[config.mk]
export PLATFORM = asap7
export DESIGN_NAME = data_ram_arbiter
export DESIGN_NICKNAME = d
export VERILOG_FILES = /design/src/rtl/data_ram_arbiter.sv
export SDC_FILE = /design/constraint.sdc
export NUM_CORES = 1
export LEC_CHECK = 0
export BUFFER_PORTS_ARGS = -buffer_cell BUFx2_ASAP7_75t_R
export CAP_MARGIN = 20
export CORE_UTILIZATION = 39
export CORNER = WC
export DETAILED_ROUTE_END_ITERATION = 10
export GPL_TIMING_DRIVEN = 0
export PLACE_DENSITY = 0.84
export SETUP_SLACK_MARGIN = 20.0
export SLEW_MARGIN = 25
export SYNTH_ARGS = -nofsm -noshare
export SYNTH_HDL_FRONTEND = slang
export SYNTH_SLANG_ARGS = --single-unit
[constraint.sdc]
# times in ps, capacitances in fF
create_clock -name clock -period 430 [get_ports clock]
set_clock_uncertainty 5 [all_clocks]
set_input_delay 64.5 -clock clock [delete_from_list [all_inputs] [get_ports clock]]
set_output_delay 64.5 -clock clock [all_outputs]
set_load 1 [all_outputs]
[src/rtl/data_ram_arbiter.sv]
// data_ram_arbiter
//   Round-robin arbiter that shares one single-port data RAM between port 0
//   (processor load/store) and port 1 (I/O / DMA). At most one request is
//   granted per cycle. Read data returns one cycle after the grant, tagged by
//   port. A per-port lock holds ownership for atomic read-modify-write, and
//   addresses at or above MEM_DEPTH are range-checked.
//
//   Ports
//     clock, reset             rising-edge clock, synchronous active-high reset
//     request0/1               access request, held with its fields until granted
//     writeEnable0/1           1 = write, 0 = read
//     address0/1, dataIn0/1    word address and write data
//     lock0/1                  keep ownership after this grant
//     grant0/1                 access issued this cycle (combinational)
//     readValid0/1             read data valid this cycle (registered)
//     readData0/1              read result, 0 when not valid
//     ramAddress, ramDataC,
//     ramWriteEnable           RAM address, write data and write enable
//     ramDataOutput            RAM read data (address registered last edge)
//     addressError             one-cycle pulse after an out-of-range grant
module data_ram_arbiter #(
  parameter int unsigned DATA_WIDTH = 32,
  parameter int unsigned ADDR_WIDTH = 10,
  parameter int unsigned MEM_DEPTH  = 21
) (
  input  logic                  clock,
  input  logic                  reset,
  input  logic                  request0,
  input  logic                  request1,
  input  logic                  writeEnable0,
  input  logic                  writeEnable1,
  input  logic [ADDR_WIDTH-1:0] address0,
  input  logic [ADDR_WIDTH-1:0] address1,
  input  logic [DATA_WIDTH-1:0] dataIn0,
  input  logic [DATA_WIDTH-1:0] dataIn1,
  input  logic                  lock0,
  input  logic                  lock1,
  output logic                  grant0,
  output logic                  grant1,
  output logic                  readValid0,
  output logic                  readValid1,
  output logic [DATA_WIDTH-1:0] readData0,
  output logic [DATA_WIDTH-1:0] readData1,
  output logic [ADDR_WIDTH-1:0] ramAddress,
  output logic [DATA_WIDTH-1:0] ramDataC,
  output logic                  ramWriteEnable,
  input  logic [DATA_WIDTH-1:0] ramDataOutput,
  output logic                  addressError
);

  typedef enum logic [1:0] {
    FREE  = 2'd0,
    LOCK0 = 2'd1,
    LOCK1 = 2'd2
  } state_t;

  localparam logic [ADDR_WIDTH:0] MEM_LIMIT = (ADDR_WIDTH + 1)'(MEM_DEPTH);

  state_t                state_q, state_d;
  logic                  last_grant_q, last_grant_d;
  logic                  read_valid0_q, read_valid0_d;
  logic                  read_valid1_q, read_valid1_d;
  logic                  err_tag_q, err_tag_d;
  logic                  address_error_q, address_error_d;
  logic [ADDR_WIDTH-1:0] ram_addr_q, ram_addr_d;

  logic                  any_grant;
  logic                  sel_we;
  logic                  sel_in_range;
  logic [ADDR_WIDTH-1:0] sel_addr;
  logic [DATA_WIDTH-1:0] sel_data;
  logic                  in_range0;
  logic                  in_range1;

  always_comb begin
    in_range0 = ({1'b0, address0} < MEM_LIMIT);
    in_range1 = ({1'b0, address1} < MEM_LIMIT);
  end

  // Grant selection. On a tie in FREE, last_grant_q == 1 means port 0 wins.
  always_comb begin
    grant0 = 1'b0;
    grant1 = 1'b0;
    if (!reset) begin
      case (state_q)
        FREE: begin
          if (request0 && request1) begin
            grant0 = last_grant_q;
            grant1 = !last_grant_q;
          end else begin
            grant0 = request0;
            grant1 = request1;
          end
        end
        LOCK0:   grant0 = request0;
        LOCK1:   grant1 = request1;
        default: ;
      endcase
    end
  end

  // RAM side: follow the winner; on idle cycles hold the last granted
  // address so a read issued last cycle is not disturbed.
  always_comb begin
    any_grant    = grant0 | grant1;
    sel_we       = grant1 ? writeEnable1 : writeEnable0;
    sel_in_range = grant1 ? in_range1    : in_range0;
    sel_addr     = grant1 ? address1     : address0;
    sel_data     = grant1 ? dataIn1      : dataIn0;

    ramAddress     = any_grant ? sel_addr : ram_addr_q;
    ramDataC       = any_grant ? sel_data : '0;
    ramWriteEnable = any_grant && sel_we && sel_in_range && !reset;
  end

  always_comb begin
    state_d = state_q;
    case (state_q)
      FREE: begin
        if (grant0 && lock0)      state_d = LOCK0;
        else if (grant1 && lock1) state_d = LOCK1;
      end
      LOCK0: if (!request0 || (grant0 && !lock0)) state_d = FREE;
      LOCK1: if (!request1 || (grant1 && !lock1)) state_d = FREE;
      default: state_d = FREE;
    endcase

    last_grant_d    = grant0 ? 1'b0 : (grant1 ? 1'b1 : last_grant_q);
    ram_addr_d      = any_grant ? sel_addr : ram_addr_q;
    read_valid0_d   = grant0 && !writeEnable0;
    read_valid1_d   = grant1 && !writeEnable1;
    // Out-of-range reads still complete but return zero data.
    err_tag_d       = any_grant && !sel_we && !sel_in_range;
    address_error_d = any_grant && !sel_in_range;
  end

  always_ff @(posedge clock) begin
    if (reset) begin
      state_q         <= FREE;
      last_grant_q    <= 1'b1;
      read_valid0_q   <= 1'b0;
      read_valid1_q   <= 1'b0;
      err_tag_q       <= 1'b0;
      address_error_q <= 1'b0;
      ram_addr_q      <= '0;
    end else begin
      state_q         <= state_d;
      last_grant_q    <= last_grant_d;
      read_valid0_q   <= read_valid0_d;
      read_valid1_q   <= read_valid1_d;
      err_tag_q       <= err_tag_d;
      address_error_q <= address_error_d;
      ram_addr_q      <= ram_addr_d;
    end
  end

  always_comb begin
    readValid0   = read_valid0_q;
    readValid1   = read_valid1_q;
    readData0    = (read_valid0_q && !err_tag_q) ? ramDataOutput : '0;
    readData1    = (read_valid1_q && !err_tag_q) ? ramDataOutput : '0;
    addressError = address_error_q;
  end

endmodule

Yosys cells after proc, flatten, opt, wreduce, memory -nomap -nowiden
Cells that the tools add are included.
- magnitude comparators: 2
- equality and inequality tests: 5
- muxes and demuxes: 21
- bitwise gates (word level): 1
- reductions and logical operators: 31
- operators with widths (kind ; count):
    2-to-1 mux 32 bit ; 4
    < comparator 10 x 5 -> 1 bit (second input constant) ; 2
    2-to-1 mux 10 bit ; 2
    logical AND 1 bit ; 15
    zero test 1 bit ; 11
    2-to-1 mux 1 bit ; 8
    2-to-1 mux 2 bit ; 4
    one-hot mux 2 bit (3 select lines) ; 1
    inequality test 2 bit (second input constant) ; 2
    one-hot mux 1 bit (2 select lines) ; 2
    inequality test 3 bit (second input constant) ; 1
    AND reduction 3 bit ; 1
    == test 2 x 1 -> 1 bit (second input constant) ; 1
    == test 2 bit (second input constant) ; 1
    zero test 2 bit ; 1
    logical OR 1 bit ; 2
    nonzero test 2 bit ; 1
    bitwise OR 1 bit ; 1
- flip-flop bits (word level): 17
- input port bits: 124
- word-level logic and storage cells: 67

Logic depth before layout (Yosys ltp)
Gate-level depths: netlist of the first run.
- word-level depth: 8
- gate-level depth with buffers: 8
- gate-level depth less buffers: 6

Least setup slack after synthesis of the first run
OpenSTA, ideal clock, no wires.
- kind: register to output
- from: reg state_q[0]
- to: out ramDataC[24]
- arrival time: 324.7 ps
- path slack: 35.8 ps
- cell stages (with the launch flop): 8
- buffers on the path: 1
- cells stage by stage: DFFHQNx1 -> NAND2x1 -> AO211x2 -> INVx2 -> BUFx2 -> AND2x2 -> AO21x1 -> AND2x2
- word-level cells in the longest chain between the ends: 5
- RTL lines (what ; RTL line ; RTL):
    start: declaration ; 59 ; state_t state_q, state_d;
    start signal: assignment ; 147 ; state_q <= state_d;
    == test 2 bit (tied with other cells) ; 85 ; case (state_q)
    one-hot mux 1 bit (2 select lines) ; 85 ;
    2-to-1 mux 1 bit ; 84 ; if (!reset) begin
    2-to-1 mux 32 bit or bitwise OR 1 bit (tied branches) ; 109, 105 ;
    2-to-1 mux 32 bit * ; 112 ; ramDataC = any_grant ? sel_data : '0;
    end: declaration ; 45 ; output logic [DATA_WIDTH-1:0] ramDataC,
Every way passes the cells marked *; elsewhere a longest branch is shown, timed or not.

Final worst setup path of the first run
- from: reg state_q[1]
- to: out ramDataC[0]
The elaborated chain is that of the path after synthesis.

==> impl_metrics.json, run 1 <==
{
  "outcome": "finished with violations",
  "postSynthCellCount": 281,
  "die_area_um2": 116,
  "synthToLayoutAreaGrowth_pct": 75.4,
  "gp_congestion": 0.587,
  "violations": "setup timing",
  "grt_pass1_wl_um": 1640,
  "wl_m2_um": 318,
  "dieWidth_um": 10.8,
  "diodes": 0,
  "fin_area_um2": 52.5,
  "critPathLaunchType": "flop",
  "antenna_left": 0,
  "vias_per_cell": 5.96,
  "syn_area_um2": 29.9,
  "io_buffer_count": 234,
  "ctsHoldBuffers": 0,
  "finalSetupTns_ps": -2865,
  "clockBufferDepth": 2,
  "fill_cells": 432,
  "htreeDepth": 1,
  "grt_max_degree": 11,
  "cp-end-kind": "output pin",
  "clkLatencyLatePin_ps": 66,
  "worst_pin_slew_ps": 82.4,
  "io-pin-count": 236,
  "die_h_um": 10.8,
  "clockRootBuffer": "BUFx2",
  "initial_core_util_pct": 39.9,
  "grt_setup_unrepaired": "true",
  "fmax_mhz": 1980,
  "slew_headroom_pct": 74.2,
  "dr_wl_m3_um": 459,
  "core_um2": 75.1,
  "cp_data_arrival_time_ps": 435,
  "synth_warnings": 1,
  "drt_iter0_drc": 77,
  "cts.reportedPaths.clkPinSlew_ps": 47,
  "ys_types": 23,
  "rr_worst_depth": 8,
  "syn_nets": 405,
  "wirelength_um": 1130,
  "worstHoldPathType": "in2reg",
  "finalSetupViolCount": 45,
  "place_area_um2": 48.9,
  "cts_tree": "built",
  "wl_m4_um": 253,
  "vdd_drop_max_v": 0.00106,
  "grtUsageTotal_pct": 11.0,
  "dpl.hpwl_um": 954,
  "fin_ws_ps": -74.0,
  "period_minus_slack_ps": 504,
  "ys_ff_latch": 17,
  "cap_violations": 0,
  "finalHoldViolations": 0,
  "fin_crit_sh_pct": 117,
  "post_drt_wl_per_cell_um": 1.88,
  "drc": 0,
  "final_nets": 661,
  "min_path_cells": 2,
  "powerDensity_nw_per_um2": 2870,
  "rows": 32,
  "cts_buffers": 3,
  "grt_pass1_vias": 3549,
  "drtPass1Iterations": 5,
  "slew_violations": 0,
  "hold_ws_ps": 6.75,
  "grt-ovfl-total": 0,
  "drive_gt1_share_pct": 70.3,
  "p_leak_nw": 848,
  "ys_seq_area_share_pct": 16.6,
  "syn_avg_cell_area_um2": 0.107,
  "num_vias": 3578,
  "clock-sinks": 17,
  "cp_max_fo": 6,
  "path_class": "reg2out",
  "critical_path_required_ps": 361
}
-- worst max-delay path: stages (launching register included) --
cell and delay, ps:
DFFHQNx1 92, AND2x4 34, AO211x2 54, INVx4 25
BUFx2 41, AND2x2 33, AO21x1 32, AND2x2 29
BUFx3 27
-- layer usage --
metal / up-vias / track usage, % / part of all wire, %
M4: 91 / 7.78 / 22
M1: 1470 / - / -
M6: 0 / 0 / 0
M2: 1677 / 20.6 / 28
M7: - / 0 / 0
M3: 340 / 21.0 / 41
M5: 0 / 4.77 / 8.7
-- power breakdown --
group	internal, mW	total [mW]	leakage (nW)	switching (mW)
sequential	0.0400	0.0416	47.5	0.00157
clock	0.00737	0.0186	3.77	0.0113
combinational	0.0544	0.0905	796	0.0354
-- flip-flops by register name (all words and copies together), names as in the netlist --
signal / cells
addressError: 1
readValid1: 1
ram_addr_q: 10
err_tag_q: 1
last_grant_q: 1
state_q: 2
readValid0: 1
-- cell usage in the layout (no fill, tap or decap), drive strengths merged --
master,n
AO221,4
AND3,67
AOI21,6
NAND2,11
BUF,288
AOI211,7
NOR2,5
OR4,4
AO211,1
OA21,6
AO22,3
DFFHQN,17
OA211,6
AND2,67
AO21,31
INV,13
-- cell usage after synthesis --
library cell / n / share of area, %
AND3x1: 66 / 19
AND2x2: 60 / 18
AO21x1: 31 / 9.1
BUFx2: 23 / 5.6
DFFHQNx1: 17 / 17
INVx1: 11 / 1.6
NAND2x1: 11 / 3.2
AND2x4: 7 / 3.4
AOI211x1: 7 / 4.1
AOI21x1: 6 / 2.3
BUFx6f: 6 / 2.9
OA211x2: 6 / 2.3
OA21x2: 6 / 2.0
NOR2x1: 5 / 1.5
AO221x1: 4 / 1.9
OR4x1: 4 / 1.4
AO22x1: 3 / 1.3
BUFx12f: 2 / 1.8
BUFx3: 2 / 0.58
AND3x2: 1 / 0.34
AO211x2: 1 / 0.78
INVx2: 1 / 0.19
INVx4: 1 / 0.29
-- final cells by class --
cell class                      instances  area (um^2)  area share [%]
Clock buffer                            4        0.292           0.555
Timing Repair Buffer                  251         19.3            36.8
Inverter                               13        0.671            1.28
Buffer                                 33         3.66            6.97
Tap cell                               64         1.87            3.55
Multi-Input combinational cell        218         21.7            41.4
Sequential cell                        17         4.96            9.44
-- worst paths after layout --
path	slack, ps	to	from
setup / recovery	-74	ramDataC[0]	state_q[1]
hold / removal	7	readValid1	writeEnable1
setup reg to reg	27	ram_addr_q[4]	state_q[1]
hold reg to reg	85	ram_addr_q[7]	ram_addr_q[7]
-- cells by family (layout without fill, tap and decap cells) --
| logic type | after synthesis | count (layout) | synth area share (%) |
|---|---|---|---|
| flip-flops | 17 | 17 | 16.6 |
| buffers and inverters | 46 | 301 | 13.0 |
| AND/OR/NAND/NOR | 154 | 154 | 46.6 |
| AO/OA/AOI/OAI | 64 | 64 | 23.9 |
-- metrics by stage --
step / cells / setup slack [ps] / utilization, % / power (mW)
after floorplan: 281 / 35.8 / - / 0.0890
after global placement: 579 / -15.8 / 65.1 / 0.122
after detailed placement: 579 / -16.8 / 65.1 / 0.123
after CTS: 597 / -72.5 / 68.9 / 0.149
after global routing: 600 / -89.1 / 69.9 / 0.157
final: 600 / -74.0 / 69.9 / 0.151
-- repair_timing --
action,in CTS,in global routing
gates resized for setup,61,18
pin swaps,9,2
setup buffers,12,2
cloned,2,1
setup endpoints to repair,45,48
Power figures use the tool's default switching activity.
==> inputs of run 2 (changes only) <==
BUFFER_PORTS_ARGS = not set   (was -buffer_cell BUFx2_ASAP7_75t_R)
CORE_UTILIZATION = 55   (was 39)
DONT_BUFFER_PORTS = 1   (was not set)
PLACE_DENSITY = 0.73   (was 0.84)
==> run 2 against run 1 <==
  * The flow still finishes with violations (setup timing)
  * Final cell count decreased by 41%
  * Sequential power about the same
  * Setup slack improved by 28 ps
  * Largest cell class is now multi-input gates
  * Routed wire length decreased by 20%
  * Worst hold slack got worse by 0.61 ps
  * Design area decreased by 36%
  * Non-clock buffer count decreased by 235
  * Clock power about the same
  * Via count decreased by 25%
  * Combinational power decreased by 39%
  * Flip-flop and latch count unchanged
  * Critical path type unchanged
==> impl_metrics.json, run 2 (synthesis results as in run 1) <==
{
  "finalHoldViolations": 0,
  "hold_ws_ps": 6.14,
  "slew_headroom_pct": 73.6,
  "worst_pin_slew_ps": 84.4,
  "slew_violations": 0,
  "cp_data_arrival_time_ps": 407,
  "dr_wl_m3_um": 342,
  "powerDensity_nw_per_um2": 3400,
  "mostFrequentLayoutCells": "AND3x1, AND2x2, BUFx2",
  "cp_max_fo": 6,
  "grt_setup_unrepaired": "true",
  "cts_tree": "built",
  "drtPass1Iterations": 4,
  "drt_iter0_drc": 92,
  "p_leak_nw": 478,
  "cts_buffers": 3,
  "finalSetupViolCount": 43,
  "core_um2": 53.5,
  "worstHoldPathType": "in2reg",
  "top_regs": "ram_addr_q (10), state_q (2)",
  "io-pin-count": 236,
  "post_drt_wl_per_cell_um": 2.55,
  "drc": 0,
  "wl_m4_um": 224,
  "vdd_drop_max_v": 0.00102,
  "place_area_um2": 31.5,
  "largest_reg_flops": 10,
  "final_common_cell": "AND3x1",
  "period_minus_slack_ps": 476,
  "grt_pass1_vias": 2625,
  "clock-sinks": 17,
  "wl_m2_um": 232,
  "drive_gt1_share_pct": 46.8,
  "max_flop_register": "ram_addr_q",
  "path_class": "reg2out",
  "io_buffer_count": 0,
  "critPathLaunchType": "flop",
  "clockBufferDepth": 2,
  "dieWidth_um": 9.38,
  "diodes": 0,
  "num_vias": 2671,
  "finalPower_mw": 0.115,
  "grtUsageTotal_pct": 11.7,
  "initial_core_util_pct": 55.9,
  "finalSetupTns_ps": -1739,
  "rows": 27,
  "critical_path_required_ps": 361,
  "final_cells": 355,
  "vias_per_cell": 7.52,
  "gp_congestion": 0.596,
  "dpl.hpwl_um": 769,
  "antenna_left": 0,
  "cp-end-kind": "output pin",
  "die_area_um2": 88.0,
  "cts.reportedPaths.clkPinSlew_ps": 46,
  "fin_crit_sh_pct": 111,
  "cap_violations": 0,
  "htreeDepth": 1,
  "fin_area_um2": 33.8,
  "final_nets": 426,
  "fmax_mhz": 2100,
  "synthToLayoutAreaGrowth_pct": 12.9,
  "clkLatencyLatePin_ps": 66,
  "post-place-ws_ps": 13.6,
  "post-route-util_pct": 63.2,
  "grt_max_degree": 11,
  "grt_pass1_wl_um": 1330,
  "clockRootBuffer": "BUFx2",
  "die_h_um": 9.38,
  "fin_ws_ps": -46.3,
  "wirelength_um": 905,
  "violations": "setup timing",
  "outcome": "finished with violations",
  "fill_cells": 329,
  "grt-ovfl-total": 0,
  "dpl.cell_count": 335
}
==> run 2: cell types whose count changed in the layout (fill, tap and decap cells not counted) <==
cell	before	now
BUFx3	28	5
BUFx2	236	34
BUFx4f	2	1
AND2x4	15	11
AND2x2	52	56
BUFx6f	19	10
INVx1	10	11
INVx2	1	0
==> run 2: final timing paths <==
path                                     from       endpoint  slack [ps]  cells after the start
worst min register to register  ram_addr_q[1]  ram_addr_q[1]          85                      1
worst max register to register   last_grant_q  ram_addr_q[8]          35                      8
worst max-delay path             last_grant_q   ramDataC[14]         -46                      7
worst min-delay path             writeEnable1     readValid1           6                      2
==> run 2: layer usage <==
metal / vias up / share of wire (%) / track usage (%)
M1: 1000 / - / -
M2: 1235 / 26 / 18.7
M3: 323 / 38 / 20.9
M4: 113 / 25 / 12.5
M5: 0 / 12 / 5.93
M6: 0 / 0 / 0
M7: - / 0 / 0
==> run 2: layout make-up <==
cell class | instances | area [um^2] | share of cell area, %
plain buffers | 33 | 3.56 | 10.5
well taps | 54 | 1.57 | 4.66
inverters | 13 | 0.656 | 1.94
multi-input cells | 218 | 21.5 | 63.6
repair buffers | 16 | 1.27 | 3.75
clock buffers | 4 | 0.292 | 0.862
flip-flops and latches | 17 | 4.96 | 14.7
==> run 2: worst max-delay path, stage by stage, from the launching register on <==
cell      delay [ps]
DFFHQNx1          89
INVx1             29
AO211x2           63
INVx4             25
BUFx3             37
AND2x2            31
AO21x1            32
AND2x2            31
==> run 2: what timing repair did <==
action | 4_1_cts | 5_1_grt
pin swaps | 6 | 2
gates resized for setup | 18 | 8
setup buffers | 8 | 1
gates cloned | 2 | 1
endpoints found under the hold margin | 4 | 0
setup endpoints to repair | 43 | 43
hold buffers | 4 | 0
==> run 2: report_power, final <==
group          leakage [nW]  switching, mW  internal, mW  total, mW
combinational           427         0.0254        0.0291     0.0549
clock                  3.77         0.0110       0.00736     0.0183
sequential             47.5        0.00154        0.0400     0.0416
